==> src/rtl/csr_pkg.sv <==
// Shared definitions for the CSR read-modify-write controller: operation
// encodings, controller state encoding and default counter addresses.
package csr_pkg;

  // Operation encoding carried on req_op.
  typedef enum logic [1:0] {
    OP_RO = 2'b00,  // read only, never writes
    OP_RW = 2'b01,  // write operand
    OP_RS = 2'b10,  // set bits given by operand
    OP_RC = 2'b11   // clear bits given by operand
  } csr_op_e;

  // Controller sequence: accept, read the old value, then write back.
  typedef enum logic [1:0] {
    ST_IDLE = 2'b00,
    ST_RD   = 2'b01,
    ST_WB   = 2'b10
  } csr_state_e;

  // Default addresses of the cycle and retired-instruction counters.
  localparam logic [11:0] MCYCLE_ADDR_DEF   = 12'hB00;
  localparam logic [11:0] MINSTRET_ADDR_DEF = 12'hB02;

endpackage

==> src/rtl/csr_alu.sv <==
// Combinational read-modify-write function: from the operation, the old CSR
// value and the operand, produce the new value and whether it is written.
module csr_alu
  import csr_pkg::*;
#(
  parameter int DATA_W = 32
) (
  input  csr_op_e           op,
  input  logic [DATA_W-1:0] old_val,
  input  logic [DATA_W-1:0] wdata,
  output logic [DATA_W-1:0] new_val,
  output logic              wr_en
);

  // New value and write enable; set/clear with a zero operand is a pure read.
  always_comb begin
    // NOTE: every output gets a default first so no path leaves it unassigned
    // and no latch is inferred.
    new_val = old_val;
    wr_en   = 1'b0;
    case (op)
      OP_RW: begin
        new_val = wdata;
        wr_en   = 1'b1;
      end
      OP_RS: begin
        new_val = old_val | wdata;
        wr_en   = |wdata;
      end
      OP_RC: begin
        new_val = old_val & ~wdata;
        wr_en   = |wdata;
      end
      default: begin
        new_val = old_val;
        wr_en   = 1'b0;
      end
    endcase
  end

endmodule

==> src/rtl/csr_rmw_ctrl.sv <==
// CSR read-modify-write controller. Accepts one request, reads the target
// from csr_file (one-cycle read latency), then responds with the old value
// and writes back the modified value in the same cycle.
// Optional feature macro CSR_COUNTERS_EN: internal mcycle/minstret counters
// served at MCYCLE_ADDR/MINSTRET_ADDR instead of csr_file.
module csr_rmw_ctrl
  import csr_pkg::*;
#(
  parameter int                DATA_W        = 32,
  parameter int                ADDR_W        = 12,
  parameter logic [ADDR_W-1:0] MCYCLE_ADDR   = ADDR_W'(MCYCLE_ADDR_DEF),
  parameter logic [ADDR_W-1:0] MINSTRET_ADDR = ADDR_W'(MINSTRET_ADDR_DEF)
) (
  input  logic              clk,
  input  logic              reset,
  input  logic              req_valid,
  output logic              req_ready,
  input  logic [1:0]        req_op,
  input  logic [ADDR_W-1:0] req_addr,
  input  logic [DATA_W-1:0] req_wdata,
  output logic              rsp_valid,
  output logic [DATA_W-1:0] rsp_rdata,
  output logic              write,
  output logic [ADDR_W-1:0] wrAddr_CSR,
  output logic [DATA_W-1:0] wrVal_CSR,
  output logic [ADDR_W-1:0] rdAddr_CSR,
  input  logic [DATA_W-1:0] rdVal_CSR,
  input  logic              instret_pulse
);

  csr_state_e        state_q, state_d;
  csr_op_e           op_q;
  logic [ADDR_W-1:0] addr_q;
  logic [DATA_W-1:0] wdata_q;

  // Values held on the outputs between write-back cycles.
  logic [DATA_W-1:0] rsp_q;
  logic [ADDR_W-1:0] wr_addr_q;
  logic [DATA_W-1:0] wr_val_q;

  logic              in_wb;
  logic              accept;
  logic [DATA_W-1:0] old_val;
  logic [DATA_W-1:0] new_val;
  logic              alu_wr;
  logic              ext_wr;

  assign in_wb  = (state_q == ST_WB);
  assign accept = (state_q == ST_IDLE) && req_valid;

  // State register; reset aborts any in-flight operation.
  always_ff @(posedge clk or posedge reset) begin
    // NOTE: sequential state uses non-blocking assignments so every register
    // samples pre-edge values regardless of block ordering.
    if (reset) state_q <= ST_IDLE;
    else       state_q <= state_d;
  end

  // Next-state: one request walks IDLE -> RD -> WB -> IDLE.
  always_comb begin
    state_d = state_q;
    case (state_q)
      ST_IDLE: if (req_valid) state_d = ST_RD;
      ST_RD:   state_d = ST_WB;
      ST_WB:   state_d = ST_IDLE;
      default: state_d = ST_IDLE;
    endcase
  end

  // Capture the request on acceptance; req_* is ignored in every other state.
  always_ff @(posedge clk or posedge reset) begin
    if (reset) begin
      op_q    <= OP_RO;
      addr_q  <= '0;
      wdata_q <= '0;
    end else if (accept) begin
      op_q    <= csr_op_e'(req_op);
      addr_q  <= req_addr;
      wdata_q <= req_wdata;
    end
  end

  csr_alu #(
    .DATA_W (DATA_W)
  ) u_alu (
    .op      (op_q),
    .old_val (old_val),
    .wdata   (wdata_q),
    .new_val (new_val),
    .wr_en   (alu_wr)
  );

`ifdef CSR_COUNTERS_EN
  logic [DATA_W-1:0] mcycle_q;
  logic [DATA_W-1:0] minstret_q;
  logic              hit_mcycle;
  logic              hit_minstret;

  assign hit_mcycle   = (addr_q == MCYCLE_ADDR);
  assign hit_minstret = (addr_q == MINSTRET_ADDR);
  assign old_val      = hit_mcycle   ? mcycle_q   :
                        hit_minstret ? minstret_q : rdVal_CSR;
  // Counter writes stay internal; csr_file never sees them.
  assign ext_wr       = alu_wr && !hit_mcycle && !hit_minstret;

  // Free-running counters; a write-back to a counter wins over its increment.
  always_ff @(posedge clk or posedge reset) begin
    if (reset) begin
      mcycle_q   <= '0;
      minstret_q <= '0;
    end else begin
      if (in_wb && alu_wr && hit_mcycle) mcycle_q <= new_val;
      else                               mcycle_q <= mcycle_q + DATA_W'(1);
      if (in_wb && alu_wr && hit_minstret) minstret_q <= new_val;
      else if (instret_pulse)              minstret_q <= minstret_q + DATA_W'(1);
    end
  end
`else
  // Counter addresses are ordinary csr_file entries; instret_pulse has no use.
  logic unused_counter_cfg;
  assign unused_counter_cfg = instret_pulse ^ (MCYCLE_ADDR == MINSTRET_ADDR);
  assign old_val            = rdVal_CSR;
  assign ext_wr             = alu_wr;
`endif

  // Hold the last response and write port values so they stay stable outside WB.
  always_ff @(posedge clk or posedge reset) begin
    if (reset) begin
      rsp_q     <= '0;
      wr_addr_q <= '0;
      wr_val_q  <= '0;
    end else if (in_wb) begin
      rsp_q     <= old_val;
      wr_addr_q <= addr_q;
      wr_val_q  <= new_val;
    end
  end

  // Output drive: response and write are live only in WB, held otherwise.
  always_comb begin
    req_ready  = (state_q == ST_IDLE);
    rsp_valid  = in_wb;
    write      = in_wb && ext_wr;
    rsp_rdata  = rsp_q;
    wrAddr_CSR = wr_addr_q;
    wrVal_CSR  = wr_val_q;
    rdAddr_CSR = addr_q;
    if (in_wb) begin
      rsp_rdata  = old_val;
      wrAddr_CSR = addr_q;
      wrVal_CSR  = new_val;
    end
  end

endmodule

==> config.mk <==
export PLATFORM = ihp-sg13g2
export DESIGN_NAME = csr_rmw_ctrl
export DESIGN_NICKNAME = d
export VERILOG_FILES = /design/src/rtl/csr_pkg.sv /design/src/rtl/csr_alu.sv /design/src/rtl/csr_rmw_ctrl.sv
export SDC_FILE = /design/constraint.sdc
export NUM_CORES = 1
export LEC_CHECK = 0
export BUFFER_PORTS_ARGS = -buffer_cell sg13g2_buf_4
export CAP_MARGIN = 20
export CELL_PAD_IN_SITES_DETAIL_PLACEMENT = 1
export CELL_PAD_IN_SITES_GLOBAL_PLACEMENT = 1
export CORE_ASPECT_RATIO = 0.5
export CORE_MARGIN = 20
export CORE_UTILIZATION = 38
export DETAILED_ROUTE_END_ITERATION = 6
export GPL_TIMING_DRIVEN = 0
export PLACE_DENSITY = 0.78
export SYNTH_ARGS = -nofsm -noshare
export SYNTH_HDL_FRONTEND = slang
export SYNTH_SLANG_ARGS = --single-unit
==> constraint.sdc <==
create_clock -name clk -period 3.7 [get_ports clk]
set_clock_uncertainty 0.15 [all_clocks]
set_input_delay 0.185 -clock clk [delete_from_list [all_inputs] [get_ports clk]]
set_output_delay 0.185 -clock clk [all_outputs]
set_load 0.005 [all_outputs]
==> ihp-sg13g2_excerpts/config.mk <==
# Some lines of ihp-sg13g2/config.mk
# The design's config.mk overrides what is set with ?=.
export DONT_USE_CELLS += \
sg13g2_lgcp_1 \
sg13g2_sighold \
sg13g2_slgcp_1 \
sg13g2_dfrbp_2
export IO_PLACER_V ?= Metal2
export IO_PLACER_H ?= Metal3
export CORE_MARGIN ?= 17.5
export PLACE_DENSITY ?= 0.65
export MIN_ROUTING_LAYER    ?= Metal2
export MAX_ROUTING_LAYER    ?= Metal5
==> ihp-sg13g2_excerpts/tech.lef <==
# Some lines of ihp-sg13g2/lef/sg13g2_tech.lef
LAYER Metal2
  TYPE ROUTING ;
  DIRECTION VERTICAL ;
  PITCH 0.48 ;
  WIDTH 0.20 ;
END Metal2
LAYER Metal3
  TYPE ROUTING ;
  DIRECTION HORIZONTAL ;
  PITCH 0.42 ;
  WIDTH 0.20 ;
END Metal3
LAYER Metal4
  TYPE ROUTING ;
  DIRECTION VERTICAL ;
  PITCH 0.48 ;
  WIDTH 0.20 ;
END Metal4
LAYER Metal5
  TYPE ROUTING ;
  DIRECTION HORIZONTAL ;
  PITCH 0.42 ;
  WIDTH 0.20 ;
END Metal5
# Some lines of ihp-sg13g2/lef/sg13g2_stdcell.lef
SITE CoreSite
  CLASS CORE ;
  SIZE 0.48 BY 3.78 ;
END CoreSite
==> ihp-sg13g2_excerpts/setRC.tcl <==
# Some lines of ihp-sg13g2/setRC.tcl
# Resistance in kohm and capacitance in pF, per um of wire. Final timing uses extracted values instead.
set_layer_rc -layer Metal2 -resistance 2.53519E-03 -capacitance 1.69121E-04
set_layer_rc -layer Metal3 -resistance 1.54329E-03 -capacitance 1.82832E-04
set_layer_rc -layer Metal4 -resistance 6.31424E-04 -capacitance 1.66454E-04
set_layer_rc -layer Metal5 -resistance 6.84051E-04 -capacitance 8.57431E-05
set_wire_rc -signal -resistance 2.07259E-03 -capacitance 1.73072E-04
set_wire_rc -clock -resistance 2.48603E-03 -capacitance 1.44812E-04
==> ihp-sg13g2_excerpts/cells.lib <==
/* Parts of the Liberty data used for synthesis and timing (excerpt, values as in the source).
   Cells: for some kinds of gate, the type with the most instances after synthesis of run 1. It also
   covers part of the worst setup path after layout of run 1. Delay tables are given for some arcs
   of that path. Further tables are examples, with their first few index points only. Everything
   else is left out. */
/* ihp-sg13g2/lib/sg13g2_stdcell_typ_1p20V_25C.lib */
library (sg13g2_stdcell_typ_1p20V_25C) {
  delay_model : table_lookup;
  capacitive_load_unit (1,pf);
  leakage_power_unit : "1pW";
  time_unit : "1ns";
  voltage_unit : "1V";
  nom_temperature : 25;
  nom_voltage : 1.2;
  operating_conditions (sg13g2_stdcell_typ_1p20V_25C) {
    process : 1;
    temperature : 25;
    voltage : 1.2;
  }
  lu_table_template (TIMING_DELAY_7x7ds1) {
    variable_1 : input_net_transition;
    variable_2 : total_output_net_capacitance;
  }
  power_lut_template (passive_POWER_7x1ds1) {
    variable_1 : input_transition_time;
  }
  cell (sg13g2_a21oi_2) {
    area : 14.5152;
    cell_leakage_power : 228.946;
    pin (Y) {
      direction : "output";
      function : "!((A1*A2)+B1)";
    }
    pin (A1) {
      direction : "input";
      capacitance : 0.00581304;
      rise_capacitance : 0.00575811;
      fall_capacitance : 0.00586796;
    }
    pin (A2) {
      direction : "input";
      capacitance : 0.00608028;
      rise_capacitance : 0.00617136;
      fall_capacitance : 0.0059892;
    }
    pin (B1) {
      direction : "input";
      capacitance : 0.00564011;
      rise_capacitance : 0.00578165;
      fall_capacitance : 0.00549856;
    }
  }
  cell (sg13g2_dfrbpq_1) {
    area : 48.9888;
    cell_leakage_power : 510.516;
    pin (Q) {
      direction : "output";
      function : "IQ";
      timing () {
        related_pin : "CLK";
        timing_sense : non_unate;
        timing_type : rising_edge;
        cell_rise (TIMING_DELAY_7x7ds1) {
          index_1 ("0.0186, 0.0966, 0.174, 0.3294, 0.6408, 1.263, 2.5074");
          index_2 ("0.001, 0.0234, 0.039, 0.0648, 0.108, 0.18, 0.3");
          values ( \
            "0.156312, 0.221556, 0.264872, 0.336742, 0.456284, 0.655461, 0.98727", \
            "0.193883, 0.259702, 0.303134, 0.374646, 0.494267, 0.693571, 1.02603", \
            "0.219552, 0.28525, 0.328671, 0.400172, 0.519756, 0.718981, 1.05283", \
            "0.258003, 0.323679, 0.367198, 0.438686, 0.558207, 0.75734, 1.0894", \
            "0.313349, 0.378983, 0.422406, 0.494019, 0.613563, 0.812697, 1.14462", \
            "0.389671, 0.455303, 0.498808, 0.570266, 0.689911, 0.889149, 1.22102", \
            "0.492522, 0.55849, 0.601935, 0.673454, 0.793027, 0.992345, 1.32417" \
          );
        }
      }
    }
    pin (CLK) {
      direction : "input";
      capacitance : 0.00276968;
      rise_capacitance : 0.00296935;
      fall_capacitance : 0.00253673;
      internal_power () {
        rise_power (passive_POWER_7x1ds1) {
          index_1 ("0.0186, 0.0966, 0.174");
          values ( \
            "0.0110468, 0.0106605, 0.0106869" \
          );
        }
      }
    }
    pin (D) {
      direction : "input";
      capacitance : 0.00141962;
      rise_capacitance : 0.00140953;
      fall_capacitance : 0.00142972;
    }
    pin (RESET_B) {
      direction : "input";
      capacitance : 0.00508666;
      rise_capacitance : 0.00509659;
      fall_capacitance : 0.00507838;
    }
    ff (IQ,IQN) {
      clear : "RESET_B'";
      clocked_on : "CLK";
      next_state : "D";
    }
  }
  cell (sg13g2_mux2_1) {
    area : 18.144;
    cell_leakage_power : 246.339;
    pin (X) {
      direction : "output";
      function : "(!S*A0)+(S*A1)";
      timing () {
        related_pin : "A1";
        timing_sense : positive_unate;
        timing_type : combinational;
        cell_rise (TIMING_DELAY_7x7ds1) {
          index_1 ("0.0186, 0.0966, 0.174, 0.3294, 0.6408, 1.263, 2.5074");
          index_2 ("0.001, 0.0234, 0.039, 0.0648, 0.108, 0.18, 0.3");
          values ( \
            "0.0739772, 0.147182, 0.190821, 0.262339, 0.381917, 0.58114, 0.91278", \
            "0.10688, 0.181721, 0.225516, 0.297168, 0.416751, 0.61599, 0.948034", \
            "0.128941, 0.206308, 0.25024, 0.32202, 0.441679, 0.640791, 0.972701", \
            "0.160148, 0.242939, 0.28699, 0.358847, 0.478802, 0.678058, 1.00997", \
            "0.203497, 0.297555, 0.341776, 0.413615, 0.533619, 0.732956, 1.0646", \
            "0.258935, 0.371554, 0.417337, 0.490087, 0.608886, 0.808814, 1.13903", \
            "0.327581, 0.465905, 0.518083, 0.59248, 0.712915, 0.912528, 1.24421" \
          );
        }
      }
    }
    pin (A0) {
      direction : "input";
      capacitance : 0.00278055;
      rise_capacitance : 0.00282301;
      fall_capacitance : 0.00273808;
    }
    pin (A1) {
      direction : "input";
      capacitance : 0.00288461;
      rise_capacitance : 0.0029269;
      fall_capacitance : 0.00284232;
    }
    pin (S) {
      direction : "input";
      capacitance : 0.00505031;
      rise_capacitance : 0.00509659;
      fall_capacitance : 0.00500403;
    }
  }
  cell (sg13g2_or2_1) {
    area : 9.072;
    pin (X) {
      direction : "output";
      function : "(A+B)";
      timing () {
        related_pin : "A";
        timing_sense : positive_unate;
        timing_type : combinational;
        cell_rise (TIMING_DELAY_7x7ds1) {
          index_1 ("0.0186, 0.0966, 0.174, 0.3294, 0.6408, 1.263, 2.5074");
          index_2 ("0.001, 0.0234, 0.039, 0.0648, 0.108, 0.18, 0.3");
          values ( \
            "0.0563667, 0.122341, 0.165774, 0.237463, 0.357008, 0.555979, 0.887581", \
            "0.0935304, 0.160028, 0.203514, 0.275138, 0.394738, 0.594669, 0.925671", \
            "0.117497, 0.184864, 0.228309, 0.299867, 0.419418, 0.618627, 0.95038", \
            "0.152188, 0.221451, 0.264793, 0.336617, 0.45612, 0.655116, 0.987167", \
            "0.198737, 0.275622, 0.318411, 0.389313, 0.508599, 0.707384, 1.03908", \
            "0.261431, 0.350174, 0.393657, 0.464476, 0.583084, 0.781821, 1.1128", \
            "0.339497, 0.449747, 0.495955, 0.566761, 0.686559, 0.884863, 1.21571" \
          );
        }
      }
    }
    pin (A) {
      direction : "input";
      capacitance : 0.00246875;
      rise_capacitance : 0.0024593;
      fall_capacitance : 0.00247819;
    }
    pin (B) {
      direction : "input";
      capacitance : 0.00229712;
      rise_capacitance : 0.00234896;
      fall_capacitance : 0.00224527;
    }
  }
  cell (sg13g2_xnor2_1) {
    area : 14.5152;
    cell_leakage_power : 194.767;
    pin (Y) {
      direction : "output";
      function : "!(A^B)";
    }
    pin (A) {
      direction : "input";
      capacitance : 0.00562179;
      rise_capacitance : 0.00565498;
      fall_capacitance : 0.0055886;
    }
    pin (B) {
      direction : "input";
      capacitance : 0.00508831;
      rise_capacitance : 0.00510961;
      fall_capacitance : 0.00506701;
    }
  }
}
**Word level (Yosys, flattened, before mapping)**

Index checks and enable logic that the tools add are counted.

- Flip-flop bits (word level): 124
- Output and inout port bits: 91
- Logic and storage cells: 28

- Equality and inequality tests: 6
- Muxes and demuxes: 7
- Bitwise gates (word level): 3
- Reduce and logical (&&, ||, !) cells: 5

Operator list:

| operator | count |
|---|---|
| $pmux 32 s3 | 1 |
| $mux 32 | 2 |
| $and 32x32->32 | 1 |
| $not 32->32 | 1 |
| $or 32x32->32 | 1 |
| $reduce_or 32->1 | 1 |
| $mux 12 | 1 |
| $eq 2x2->1 const B | 3 |
| $eq 2x1->1 const B | 2 |
| $pmux 2 s2 | 1 |
| $logic_and 1x1->1 | 2 |
| $logic_not 2->1 | 1 |
| $mux 2 | 1 |
| $ne 2x2->1 const B | 1 |
| $pmux 1 s2 | 1 |
| $reduce_or 2->1 | 1 |

**Depth between registers and ports, before layout**

Gate-level depths: netlist of run 1.

- Word-level depth: 4
- Mapped depth: 7

**Modules after synthesis**

A second synthesis of run 1 with hierarchy kept.

- Cell total of the unflattened synthesis: 424
- Area total of the unflattened synthesis: 10470.9 µm²

By module, submodules not included:

| module | times used | cells an instance | area an instance (µm²) |
|---|---|---|---|
| csr_rmw_ctrl | 1 | 268 | 8759.9 |
| csr_alu | 1 | 156 | 1711.0 |

**Least setup slack after synthesis of run 1**

OpenSTA, ideal clock, no wires.

- Kind: register -> output
- Start point: register op_q[1]
- End point: output port wrVal_CSR[10]
- Arrival: 789 ps
- Required time: 3365 ps
- Setup slack: 2576 ps
- Cell stages (with the launch flop): 8
- Path through: dfrbpq_1 > buf_16 > or2_1 > buf_8 > buf_16 > a21oi_2 > a21oi_2 > mux2_1

- Cells in the longest elaborated chain, start to end: 3

RTL lines:

| item | RTL line | text |
|---|---|---|
| start, declared | csr_rmw_ctrl.sv:32 | `csr_op_e op_q;` |
| start signal, assigned | csr_rmw_ctrl.sv:77 | `op_q <= csr_op_e'(req_op);` |
| $eq 2x2->1 / $eq 2x1->1 (equally long branches) | csr_alu.sv:21 | `case (op)` |
| $pmux 32 s3 * | csr_alu.sv:21 |  |
| $mux 32 * | csr_rmw_ctrl.sv:148 | `if (in_wb) begin` |
| end, declared | csr_rmw_ctrl.sv:25 | `output logic [DATA_W-1:0] wrVal_CSR,` |

Every way passes the cells marked *; elsewhere a longest branch is shown, timed or not.

**Worst setup path in the final report of run 1**

- Start point: register op_q[1]
- End point: output port wrVal_CSR[15]

Same word-level chain as after synthesis.

**The excerpt's cells in the synthesized netlist of run 1**

Cells by type:

| cell | count | area (µm²) |
|---|---|---|
| dfrbpq_1 | 124 | 6074.6 |
| mux2_1 | 122 | 2213.6 |
| a21oi_2 | 39 | 566.1 |
| xnor2_1 | 30 | 435.5 |
| or2_1 | 1 | 9.1 |
| other types (19) | 80 | 997.9 |
| total | 396 | 10296.7 |

**Slew, load and delay along the final worst setup path of run 1**

With extracted wires. A load is pins plus wire; the timer also models wire resistance, so a delay can differ from the table's value at that load.

- Kind: register -> output
- Clock arrival at the launching flip-flop: 0.3643 ns

Arc by arc:

| cell | arc | edges | input wire delay (ns) | slew at the input (ns) | load capacitance (pF) | arc delay (ns) | arrival at the output (ns) |
|---|---|---|---|---|---|---|---|
| dfrbpq_1 | CLK to Q | rise to rise | 0.0000 | 0.0243 | 0.0178 | 0.2079 | 0.5722 |
| buf_16 | A to X | rise to rise | 0.0001 | 0.0800 | 0.0298 | 0.0912 | 0.6636 |
| buf_1 | A to X | rise to rise | 0.0003 | 0.0240 | 0.0616 | 0.2233 | 0.8872 |
| or2_1 | A to X | rise to rise | 0.0000 | 0.2547 | 0.0091 | 0.1602 | 1.0474 |
| buf_8 | A to X | rise to rise | 0.0000 | 0.0517 | 0.0650 | 0.0969 | 1.1444 |
| buf_16 | A to X | rise to rise | 0.0004 | 0.0449 | 0.0250 | 0.0734 | 1.2182 |
| buf_1 | A to X | rise to rise | 0.0004 | 0.0213 | 0.0786 | 0.2689 | 1.4874 |
| a21oi_2 | A2 to Y | rise to fall | 0.0007 | 0.3231 | 0.0053 | 0.1242 | 1.6124 |
| a21oi_1 | B1 to Y | fall to rise | 0.0000 | 0.0713 | 0.0082 | 0.1076 | 1.7200 |
| mux2_1 | A1 to X | rise to rise | 0.0001 | 0.0976 | 0.0145 | 0.1521 | 1.8722 |
| buf_4 | A to X | rise to rise | 0.0001 | 0.0745 | 0.0154 | 0.1125 | 1.9849 |

- Arrival: 1.9854 ns
- Required time: 3.3650 ns
- Setup slack: 1.3796 ns

==> run_results.csv, run 1 <==
group,metric,value,unit
outcome,status,"finished with violations",
outcome,violations,"fanout limit",
sta,finalSetupViolations,0,
cells_and_area,antenna_cells,0,
sta,max_clock_freq,431,MHz
floorplanning,num_rows,30,
cells_and_area,final_layout_size_suffix_gt1_frac,0.387,
power,p_per_area,381,mW/mm2
global_route,grt_overflow,0,
critical_path,worstSetupPathType,"flip-flop to primary output",
drt,postRouteAntennaNets,0,
sta,period_minus_slack,2320,ps
clock_network,cts.clk_slew.worst_paths,30,ps
critical_path,cp_cell_sequence,"buf_16 -> buf_1 -> or2_1 -> buf_8 -> buf_16 -> buf_1 -> a21oi_2 -> a21oi_1 -> mux2_1 -> buf_4",
clock_network,cts_tree,"built",
synthesis,ys_types,24,
synthesis,yosysSeqAreaShare,0.590,
global_route,antenna_found_initial,0,
drt,drt_iter0_markers,230,
global_route,grt_pass1_vias,5125,
sta,finalHoldViolCount,0,
critical_path,cp.arrival,1990,ps
floorplanning,die_w,273,um
synthesis,synth-simple-area-share,0.0227,
place,dpl.hpwl,19900,um
clock_network,htree_levels,5,
critical_path,cp.buffers_inverters,6,
power,pwr-share-clk,0.299,
sta,worst_pin_slew,323,ps
critical_path,path_max_fanout,8,
floorplanning,core-area,0.0263,mm2
floorplanning,die_h,156,um
synthesis,synthMuxAreaShare,0.215,
global_route,grt_pass1_wl,43300,um
critical_path,cpPeakStageDelay,270,ps
floorplanning,tap_cells,0,
synthesis,synth_compound_area_frac,0.0786,
clock_network,cts_resized,0,
cells_and_area,area.growth.synth_to_final,54.6,%
cells_and_area,fin_util,0.604,
sta,fin_crit_sh,0.627,
drt,finalWirelength,29600,um
sta,drv_slew,0,
floorplanning,start_util,0.391,
power,seq_power_share,0.440,
drt,post-route-drc-count,0,
drt,num_vias,4532,
clock_network,clock_path_buffers,3,
synthesis,synth_comb_area_leader,"multiplexers",
cells_and_area,mostFrequentLayoutCells,"180 x buf_4, 124 x dfrbpq_1, 122 x mux2_1",
sta,whs,36.6,ps
run,cap_violations,0,
critical_path,crit_required,3370,ps
sta,drv_fanout,1,
synthesis,syn_area,0.0103,mm2
cells_and_area,nNetsFinal,824,
global_route,grt_max_degree,17,
global_route,track_usage,0.0929,
power,power_frac_comb,0.261,
synthesis,ys_seq_elements,124,
clock_network,cts_setup_buffers,0,
cells_and_area,final_cells,744,
place,dpl.cell_count,612,
power,cell_internal_pwr,0.00472,W
sta,maxSlewHeadroom,0.871,
drt,dr.pass1.iters,5,
critical_path,critPathSlowestCell,"buf_1",
power,vdd_drop_max,3480,uV
clock_network,cts_sinks,124,
drt,post_drt_wl_per_cell,39.7,um
synthesis,ys_warn_count,1,
floorplanning,ioPinCount,173,
synthesis,synthCells,396,
clock_network,cts_made_buffers,49,
critical_path,start_kind,"flip-flop",
min_path,hold_path.class,"primary input to flip-flop",
power,power_switching,0.00134,W
place,gp_congestion,0.497,
power,switching_share,0.220,
clock_network,worstSkewPairLatency,360,ps
place,port_buffers,171,
cells_and_area,final_common_cell,"buf_4",
clock_network,root_buffer,"buf_8",
power,p_leak,758,nW
sta,tns,0,ps
critical_path,path_delay_family,"buffers and inverters",
synthesis,syn_nets,478,
drt,drt-vias-per-instance,6.09,
sta,rsz0062_at_grt,"no",
synthesis,syn_avg_cell_area,26.0,um2
floorplanning,fp.dieArea,0.0427,mm2
critical_path,crit_path_end_kind,"primary output",
synthesis,synth_xor_area_frac,0.0423,
area by class of cell:
cell class,count,area [um2]
clock buffer,49,1500
clock inverter,4,21.8
sequential,124,6070
inverter,4,27.2
timing repair buffer,295,4100
multi-input combinational,242,3690
fill,1469,10400
buffer,26,503
kinds of logic (layout without fill, tap and decap cells):
kind of cell	Yosys count	after routing
compound gates	65	65
xor+xnor	30	30
buf+inv	30	378
flops	124	124
mux	122	122
simple gates	25	25
path summary, 6_finish.rpt:
check,start,endpoint,slack (ps),cells past startpoint
hold / removal,req_valid,wdata_q[30]$_DFFE_PP0P_,40,4
min in group asynchronous,reset,wr_val_q[14]$_DFF_PP0_,160,3
hold reg to reg,state_q[1]$_DFFE_PP0P_,state_q[1]$_DFFE_PP0P_,150,1
setup / recovery,op_q[1]$_DFFE_PP0P_,wrVal_CSR[15],1380,10
max in group asynchronous,reset,wdata_q[1]$_DFFE_PP0P_,2600,5
setup reg to reg,op_q[1]$_DFFE_PP0P_,wr_val_q[15]$_DFF_PP0_,1920,9
worst register-to-register path, stage delays in order, from the launching register on:
cell      delay (ps)
dfrbpq_1         210
buf_16            90
buf_1            220
or2_1            160
buf_8            100
buf_16            70
buf_1            270
a21oi_2          120
a21oi_1          110
mux2_1           150
metal layers:
layer   up-vias  GRT usage  wire length, um
Metal5        -          0                0
Metal2     2221      0.262            18000
Metal1     2215          -                -
Metal4        0    0.00135              919
Metal3       96      0.125            10700
power groups by stage:
stage / clock network [W] / logic [W] / registers, W
finish: 0.00181 / 0.00158 / 0.00267
global route: 0.00188 / 0.00170 / 0.00270
CTS: 0.00181 / 0.00157 / 0.00265
detailed placement: 0 / 0.00149 / 0.00266
global placement: 0 / 0.00143 / 0.00266
floorplan: 0 / 0.000723 / 0.00262
sequential cells by signal, indices dropped and copies added (netlist names):
signal	count
rdAddr_CSR	12
wr_addr_q	12
rsp_q	32
wdata_q	32
wr_val_q	32
state_q	2
op_q	2
metrics by stage:
step,total power (W),worst slack (ps),cell area [um2]
4_1_cts,0.00603,1430,15900
3_5_place_dp,0.00415,1810,13100
3_3_place_gp,0.00410,116,12800
6_report,0.00606,1380,15900
5_1_grt,0.00629,1310,15900
2_1_floorplan,0.00334,1030,10300
synth_stat cells (all sizes together):
master  instances  area (um2)
nand2           3        25.4
xnor2          30         435
a21oi          61         766
inv             4        27.2
or2             1        9.07
nor2b           1        9.07
mux2          122        2210
nand2b          1        9.07
o21ai           2        18.1
buf            26         503
dfrbpq        124        6070
nand3           2        18.1
nor4            6        65.3
nor3            4        36.3
nand4           2        21.8
a21o            2        25.4
nor2            5        39.9
repair_timing:
| item | 4_1_cts | 5_1_grt |
|---|---|---|
| setup endpoints to repair | 0 | 0 |
| endpoints found under the hold margin | 110 | 0 |
| hold buffers | 79 | 0 |
(Power assumes the default switching activity.)
==> inputs of run 2 (changes only) <==
--- a/config.mk
+++ b/config.mk
@@ -14,7 +14,7 @@
 export CORE_UTILIZATION = 38
 export DETAILED_ROUTE_END_ITERATION = 6
 export GPL_TIMING_DRIVEN = 0
-export PLACE_DENSITY = 0.78
+export PLACE_DENSITY = 0.81
 export SYNTH_ARGS = -nofsm -noshare
 export SYNTH_HDL_FRONTEND = slang
 export SYNTH_SLANG_ARGS = --single-unit
==> constraint.sdc (replaced) <==
create_clock -name clk -period 2 [get_ports clk]
set_clock_uncertainty 0.15 [all_clocks]
set_input_delay 0.1 -clock clk [delete_from_list [all_inputs] [get_ports clk]]
set_output_delay 0.1 -clock clk [all_outputs]
set_load 0.005 [all_outputs]
==> run 2 against run 1 <==
  * The flow still finishes with violations (fanout limit)
  * Register-to-register slack worse by 1600 ps
  * Non-clock buffer count up 6
  * Global-route usage up 0.88 points
  * Setup slack worse by 1300 ps
  * Critical endpoint is now wrVal_CSR[17]
  * Largest power group unchanged
  * Highest routed layer is now Metal5
==> run_results.csv, run 2 (synthesis gave the netlist of run 1 again) <==
group,metric,value,unit
sta,finalSetupViolations,0,
sta,maxSlewHeadroom,0.872,
global_route,grt_pass1_wl,47200,um
cells_and_area,final_common_cell,"buf_4",
critical_path,path_delay_family,"buffers and inverters",
global_route,grt_max_degree,17,
cells_and_area,nNetsFinal,830,
cells_and_area,fin_util,0.610,
min_path,hold_path.class,"primary input to flip-flop",
critical_path,worstSetupPathType,"flip-flop to primary output",
drt,postRouteAntennaNets,0,
sta,drv_fanout,1,
power,seq_power_share,0.429,
cells_and_area,final_layout_size_suffix_gt1_frac,0.405,
power,power_switching,0.00282,W
drt,post_drt_wl_per_cell,48.5,um
drt,highest_layer,"Metal5",
drt,wl_metal3,12800,um
clock_network,cts.clk_slew.worst_paths,30,ps
drt,drt_iter0_markers,370,
sta,period_minus_slack,1960,ps
floorplanning,fp.dieArea,0.0427,mm2
sta,max_clock_freq,509,MHz
sta,worst_pin_slew,320,ps
clock_network,worstSkewPairLatency,380,ps
critical_path,cp_cell_sequence,"buf_8 -> buf_2 -> or2_1 -> buf_8 -> buf_16 -> buf_4 -> a21oi_2 -> a21oi_2 -> mux2_1 -> buf_4",
drt,metal4_length,1810,um
floorplanning,start_util,0.391,
outcome,status,"finished with violations",
place,gp_congestion,0.488,
clock_network,htree_levels,5,
global_route,track_usage,0.102,
floorplanning,num_rows,30,
sta,drv_slew,0,
critical_path,critPathSlowestCell,"dfrbpq_1",
place,port_buffers,171,
drt,post-route-drc-count,0,
power,switching_share,0.243,
clock_network,cts_tree,"built",
sta,finalHoldViolCount,0,
clock_network,cts_sinks,124,
floorplanning,tap_cells,0,
run,cap_violations,0,
critical_path,crit_required,1750,ps
drt,wirelength_metal2,21700,um
power,p_per_area,723,mW/mm2
global_route,grt_overflow,0,
outcome,violations,"fanout limit",
global_route,antenna_found_initial,0,
cells_and_area,area.growth.synth_to_final,56.1,%
clock_network,root_buffer,"buf_8",
critical_path,cp.arrival,1710,ps
sta,tns,0,ps
power,vdd_drop_max,13700,uV
cells_and_area,top_regs,"rsp_q (32), wdata_q (32), wr_val_q (32)",
cells_and_area,antenna_cells,0,
critical_path,cpPeakStageDelay,210,ps
floorplanning,ioPinCount,173,
cells_and_area,mostFrequentLayoutCells,"186 x buf_4, 124 x dfrbpq_1, 122 x mux2_1",
critical_path,cp.buffers_inverters,6,
critical_path,crit_path_end_kind,"primary output",
power,pwr-share-clk,0.297,
critical_path,start_kind,"flip-flop",
floorplanning,core-area,0.0263,mm2
global_route,grt_pass1_vias,5265,
power,p_leak,755,nW
drt,drt-vias-per-instance,6.87,
floorplanning,die_w,273,um
drt,num_vias,5153,
place,dpl.hpwl,20200,um
clock_network,cts_made_buffers,49,
drt,dr.pass1.iters,5,
critical_path,path_max_fanout,8,
floorplanning,die_h,156,um
power,power_frac_comb,0.274,
clock_network,clock_path_buffers,3,
sta,fin_crit_sh,0.981,
power,cell_internal_pwr,0.00879,W
drt,finalWirelength,36400,um
[run 2: changes by cell type in the layout (fill, tap and decap cells not counted), moves of 3 or more]
cell | previous run | this run
buf_1 | 45 | 37
buf_2 | 8 | 13
a21oi_2 | 39 | 43
buf_4 | 180 | 186
a21oi_1 | 22 | 18
dlygate4sd3_1 | 79 | 82
[run 2: area by class of cell]
type	count	area, um2
clock buffers	49	1500
inverters	4	29.0
multi-input cells	242	3710
repair buffers	301	4220
plain buffers	26	503
clock inverters	4	21.8
flip-flops and latches	124	6070
fillers	1445	10300
[run 2: through the flow]
stage | power [W] | cells | cell area (um2) | hold slack, ps | setup WS (ps)
floorplan | 0.00617 | 396 | 10300 | 81.3 | 455
global placement | 0.00756 | 567 | 12800 | 112 | -63.5
detailed placement | 0.00770 | 612 | 13100 | 120 | 237
CTS | 0.0112 | 747 | 16000 | 10.0 | 15.6
global route | 0.0120 | 750 | 16100 | 65.5 | -48.5
finish | 0.0116 | 750 | 16100 | 56.6 | 37.2
[run 2: power by group through the flow]
| stage | Combinational, W | Clock, W | Sequential [W] |
|---|---|---|---|
| floorplan | 0.00134 | 0 | 0.00483 |
| global placement | 0.00266 | 0 | 0.00491 |
| detailed placement | 0.00278 | 0 | 0.00492 |
| CTS | 0.00295 | 0.00333 | 0.00491 |
| global route | 0.00336 | 0.00357 | 0.00504 |
| finish | 0.00318 | 0.00346 | 0.00498 |
[run 2: per-layer routing]
metal / track usage / vias up
Metal5: 0 / -
Metal4: 0.00456 / 4
Metal2: 0.290 / 2732
Metal1: - / 2221
Metal3: 0.131 / 196
[run 2: what timing repair did]
action | 4_1_cts | 5_1_grt
pin swaps | 0 | 1
hold endpoints to repair | 111 | 0
resized for setup | 9 | 12
endpoints found under the setup margin | 44 | 36
setup buffers | 0 | 3
hold buffers | 82 | 0
[run 2: worst paths after layout]
path / slack [ps] / depth (start not counted) / from / to
max: 40 / 10 / op_q[0]$_DFFE_PP0P_ / wrVal_CSR[17]
min: 60 / 5 / req_valid / wdata_q[21]$_DFFE_PP0P_
max reg2reg: 350 / 7 / state_q[1]$_DFFE_PP0P_ / wdata_q[6]$_DFFE_PP0P_
min reg2reg: 150 / 1 / state_q[1]$_DFFE_PP0P_ / state_q[1]$_DFFE_PP0P_
max in group asynchronous: 600 / 7 / reset / rsp_q[22]$_DFF_PP0_
min in group asynchronous: 330 / 4 / reset / wr_val_q[31]$_DFF_PP0_
[run 2: worst min-delay path, delay by kind of cell]
family                 cells  cell delay, ps
muxes                      1             100
buffers and inverters      3             260
and+or+nand+nor            1              40
==> inputs of run 3 (changes only) <==
--- a/config.mk
+++ b/config.mk
@@ -5,6 +5,7 @@
 export SDC_FILE = /design/constraint.sdc
 export NUM_CORES = 1
 export LEC_CHECK = 0
+export ABC_AREA = 1
 export BUFFER_PORTS_ARGS = -buffer_cell sg13g2_buf_4
 export CAP_MARGIN = 20
 export CELL_PAD_IN_SITES_DETAIL_PLACEMENT = 1
@@ -14,7 +15,7 @@
 export CORE_UTILIZATION = 38
 export DETAILED_ROUTE_END_ITERATION = 6
 export GPL_TIMING_DRIVEN = 0
-export PLACE_DENSITY = 0.81
+export PLACE_DENSITY = 0.84
 export SYNTH_ARGS = -nofsm -noshare
 export SYNTH_HDL_FRONTEND = slang
 export SYNTH_SLANG_ARGS = --single-unit
==> run 3 against run 2 <==
  * The flow still finishes with violations (fanout limit)
  * Synthesized cell count increased by 21%
  * Maximum frequency grew 0.78%
  * Count of clock-buffer cells in the layout unchanged
  * Register-to-register slack worse by 280 ps
  * Utilization is 1.6 points higher
  * Combinational power shrank 4%
  * Wire length increased by 13%
  * Cell count increased by 11%
  * Critical path type unchanged
  * Highest routed layer unchanged
==> run_results.csv, run 3 <==
group,metric,value,unit
drt,post_drt_wl_per_cell,49.3,um
sta,worst_pin_slew,297,ps
clock_network,worstSkewPairLatency,380,ps
place,placed_area,0.0127,mm2
drt,post-route-drc-count,0,
synthesis,syn_nets,560,
synthesis,synth_most_common_cell,"dfrbpq_1",
critical_path,cpPeakStageDelay,200,ps
sta,drv_fanout,1,
global_route,grt_pass1_wl,53800,um
floorplanning,die_h,154,um
cells_and_area,area.growth.synth_to_final,58.5,%
floorplanning,start_util,0.395,
cells_and_area,final_cells,833,
cells_and_area,nNetsFinal,913,
synthesis,ys_warn_count,1,
clock_network,cts_made_buffers,49,
run,cap_violations,0,
place,pre_cts_ws,339,ps
sta,fin_crit_sh,0.974,
drt,drt-vias-per-instance,7.15,
critical_path,critPathSlowestCell,"o21ai_1",
critical_path,start_kind,"flip-flop",
sta,tns,0,ps
global_route,grt_overflow,0,
place,gp_congestion,0.508,
sta,finalSetupViolations,0,
place,port_buffers,171,
floorplanning,fp.dieArea,0.0411,mm2
power,vdd_drop_max,11300,uV
drt,num_vias,5955,
critical_path,cp_cell_sequence,"buf_8 -> xnor2_1 -> buf_1 -> buf_8 -> buf_1 -> o21ai_1 -> mux2_1 -> buf_4",
sta,maxSlewHeadroom,0.882,
critical_path,cp.buffers_inverters,5,
drt,dr.pass1.iters,4,
drt,wirelength_metal2,22500,um
floorplanning,tap_cells,0,
cells_and_area,n_fill_cell,1459,
cells_and_area,top_regs,"rsp_q (32), wdata_q (32), wr_val_q (32)",
floorplanning,num_rows,29,
global_route,grt_pass1_vias,5809,
cells_and_area,final_common_cell,"buf_4",
floorplanning,ioPinCount,173,
power,p_leak,655,nW
critical_path,crit_path_end_kind,"primary output",
critical_path,r2r_start,"state_q[0]$_DFFE_PP0P_",
synthesis,synth-main-ff-cell,"dfrbpq_1",
power,finalPower,0.0114,W
global_route,track_usage,0.120,
cells_and_area,final_layout_size_suffix_gt1_frac,0.307,
synthesis,syn_avg_cell_area,20.6,um2
synthesis,synth_top_area_frac,0.618,
power,p_per_area,734,mW/mm2
drt,drt_iter0_markers,602,
drt,finalWirelength,41000,um
cells_and_area,mostFrequentLayoutCells,"177 x buf_4, 124 x dfrbpq_1, 87 x mux2_1",
critical_path,crit_required,1750,ps
clock_network,root_buffer,"buf_8",
clock_network,cts.clk_slew.worst_paths,30,ps
sta,finalHoldViolCount,0,
place,dpl.hpwl,21100,um
sta,drv_slew,0,
cells_and_area,antenna_cells,0,
cells_and_area,seq_area,0.00607,mm2
floorplanning,die_w,267,um
clock_network,cts_tree,"built",
clock_network,htree_levels,5,
sta,period_minus_slack,1950,ps
outcome,status,"finished with violations",
global_route,antenna_found_initial,0,
clock_network,cts_sinks,124,
critical_path,cp.arrival,1700,ps
place,dpl.cell_count,695,
cells_and_area,multiInputGateArea,0.00326,mm2
synthesis,yosysTopAreaCell,"dfrbpq_1",
synthesis,ys_types,16,
synthesis,netlist_top_cells_count,"124 x dfrbpq_1, 88 x mux2_1, 55 x nor2_1",
min_path,hold_start,"state_q[1]$_DFFE_PP0P_",
outcome,violations,"fanout limit",
synthesis,ys_seq_elements,124,
global_route,grt_max_degree,17,
synthesis,synthCells,478,
floorplanning,core-area,0.0249,mm2
clock_network,clock_path_buffers,3,
sta,fin_ws,52.4,ps
synthesis,ys_top_cells_by_area,"dfrbpq_1 62%, mux2_1 16%, nor2_1 4.1%, a21oi_1 3.2%, nand3_1 3.2%",
critical_path,path_max_fanout,8,
synthesis,yosysSeqAreaShare,0.618,
synthesis,syn_area,0.00983,mm2
critical_path,path_delay_family,"buffers and inverters",
sta,max_clock_freq,513,MHz
critical_path,setup.worst_path.start,"op_q[1]$_DFFE_PP0P_",
drt,postRouteAntennaNets,0,
drt,metal4_length,3930,um
min_path,hold_path.class,"flip-flop to flip-flop",
drt,wl_metal3,14500,um
critical_path,worstSetupPathType,"flip-flop to primary output",
cells_and_area,post-route-cell-area,0.0156,mm2
run 3: metal layers:
layer   up-vias  GRT usage  share of wire
Metal5        -          0         0.0022
Metal4       10     0.0144          0.096
Metal3      438      0.152           0.35
Metal2     3087      0.339           0.55
Metal1     2420          -              -
run 3: repair_timing:
action / 4_1_cts / 5_1_grt
setup buffers: 4 / 0
resized for setup: 6 / 13
setup endpoints to repair: 37 / 62
pin swaps: 1 / 0
hold buffers: 81 / 0
hold endpoints to repair: 112 / 0
run 3: stage by stage:
stage | utilization | hold slack [ps]
4_1_cts | 0.624 | 123
5_1_grt | 0.626 | 147
6_report | 0.626 | 138
3_3_place_gp | 0.495 | 104
2_1_floorplan | - | 64.1
3_5_place_dp | 0.508 | 110
run 3: cells by family (layout without fill, tap and decap cells):
| logic type | count (synthesis) | in the layout | share of synthesized area |
|---|---|---|---|
| buffers and inverters | 65 | 420 | 0.0509 |
| and+or+nand+nor | 133 | 133 | 0.106 |
| muxes | 88 | 88 | 0.162 |
| DFF | 124 | 124 | 0.618 |
| AOI/OAI and AO/OA | 67 | 67 | 0.0618 |
| xor gates and xnor gates | 1 | 1 | 0.00148 |
run 3: power by group:
group / internal, W / switching (W)
clock network: 0.00238 / 0.00112
logic: 0.00160 / 0.00145
registers: 0.00456 / 0.000337
total: 0.00853 / 0.00291
run 3: final timing paths:
path	slack [ps]	cells after the start	endpoint
worst max-delay path	50	8	wrVal_CSR[22]
worst min-delay path	140	1	state_q[1]$_DFFE_PP0P_
worst max register to register	70	9	wdata_q[21]$_DFFE_PP0P_
worst min register to register	140	1	state_q[1]$_DFFE_PP0P_
max in group asynchronous	540	7	rsp_q[3]$_DFF_PP0_
min in group asynchronous	370	4	wr_addr_q[8]$_DFF_PP0_
run 3: cell type report:
class | instances | area share
Timing Repair Buffer | 302 | 0.271
Multi-Input combinational cell | 289 | 0.209
Clock inverter | 4 | 0.00140
Buffer | 27 | 0.0187
Clock buffer | 49 | 0.0965
Inverter | 38 | 0.0137
Sequential cell | 124 | 0.390
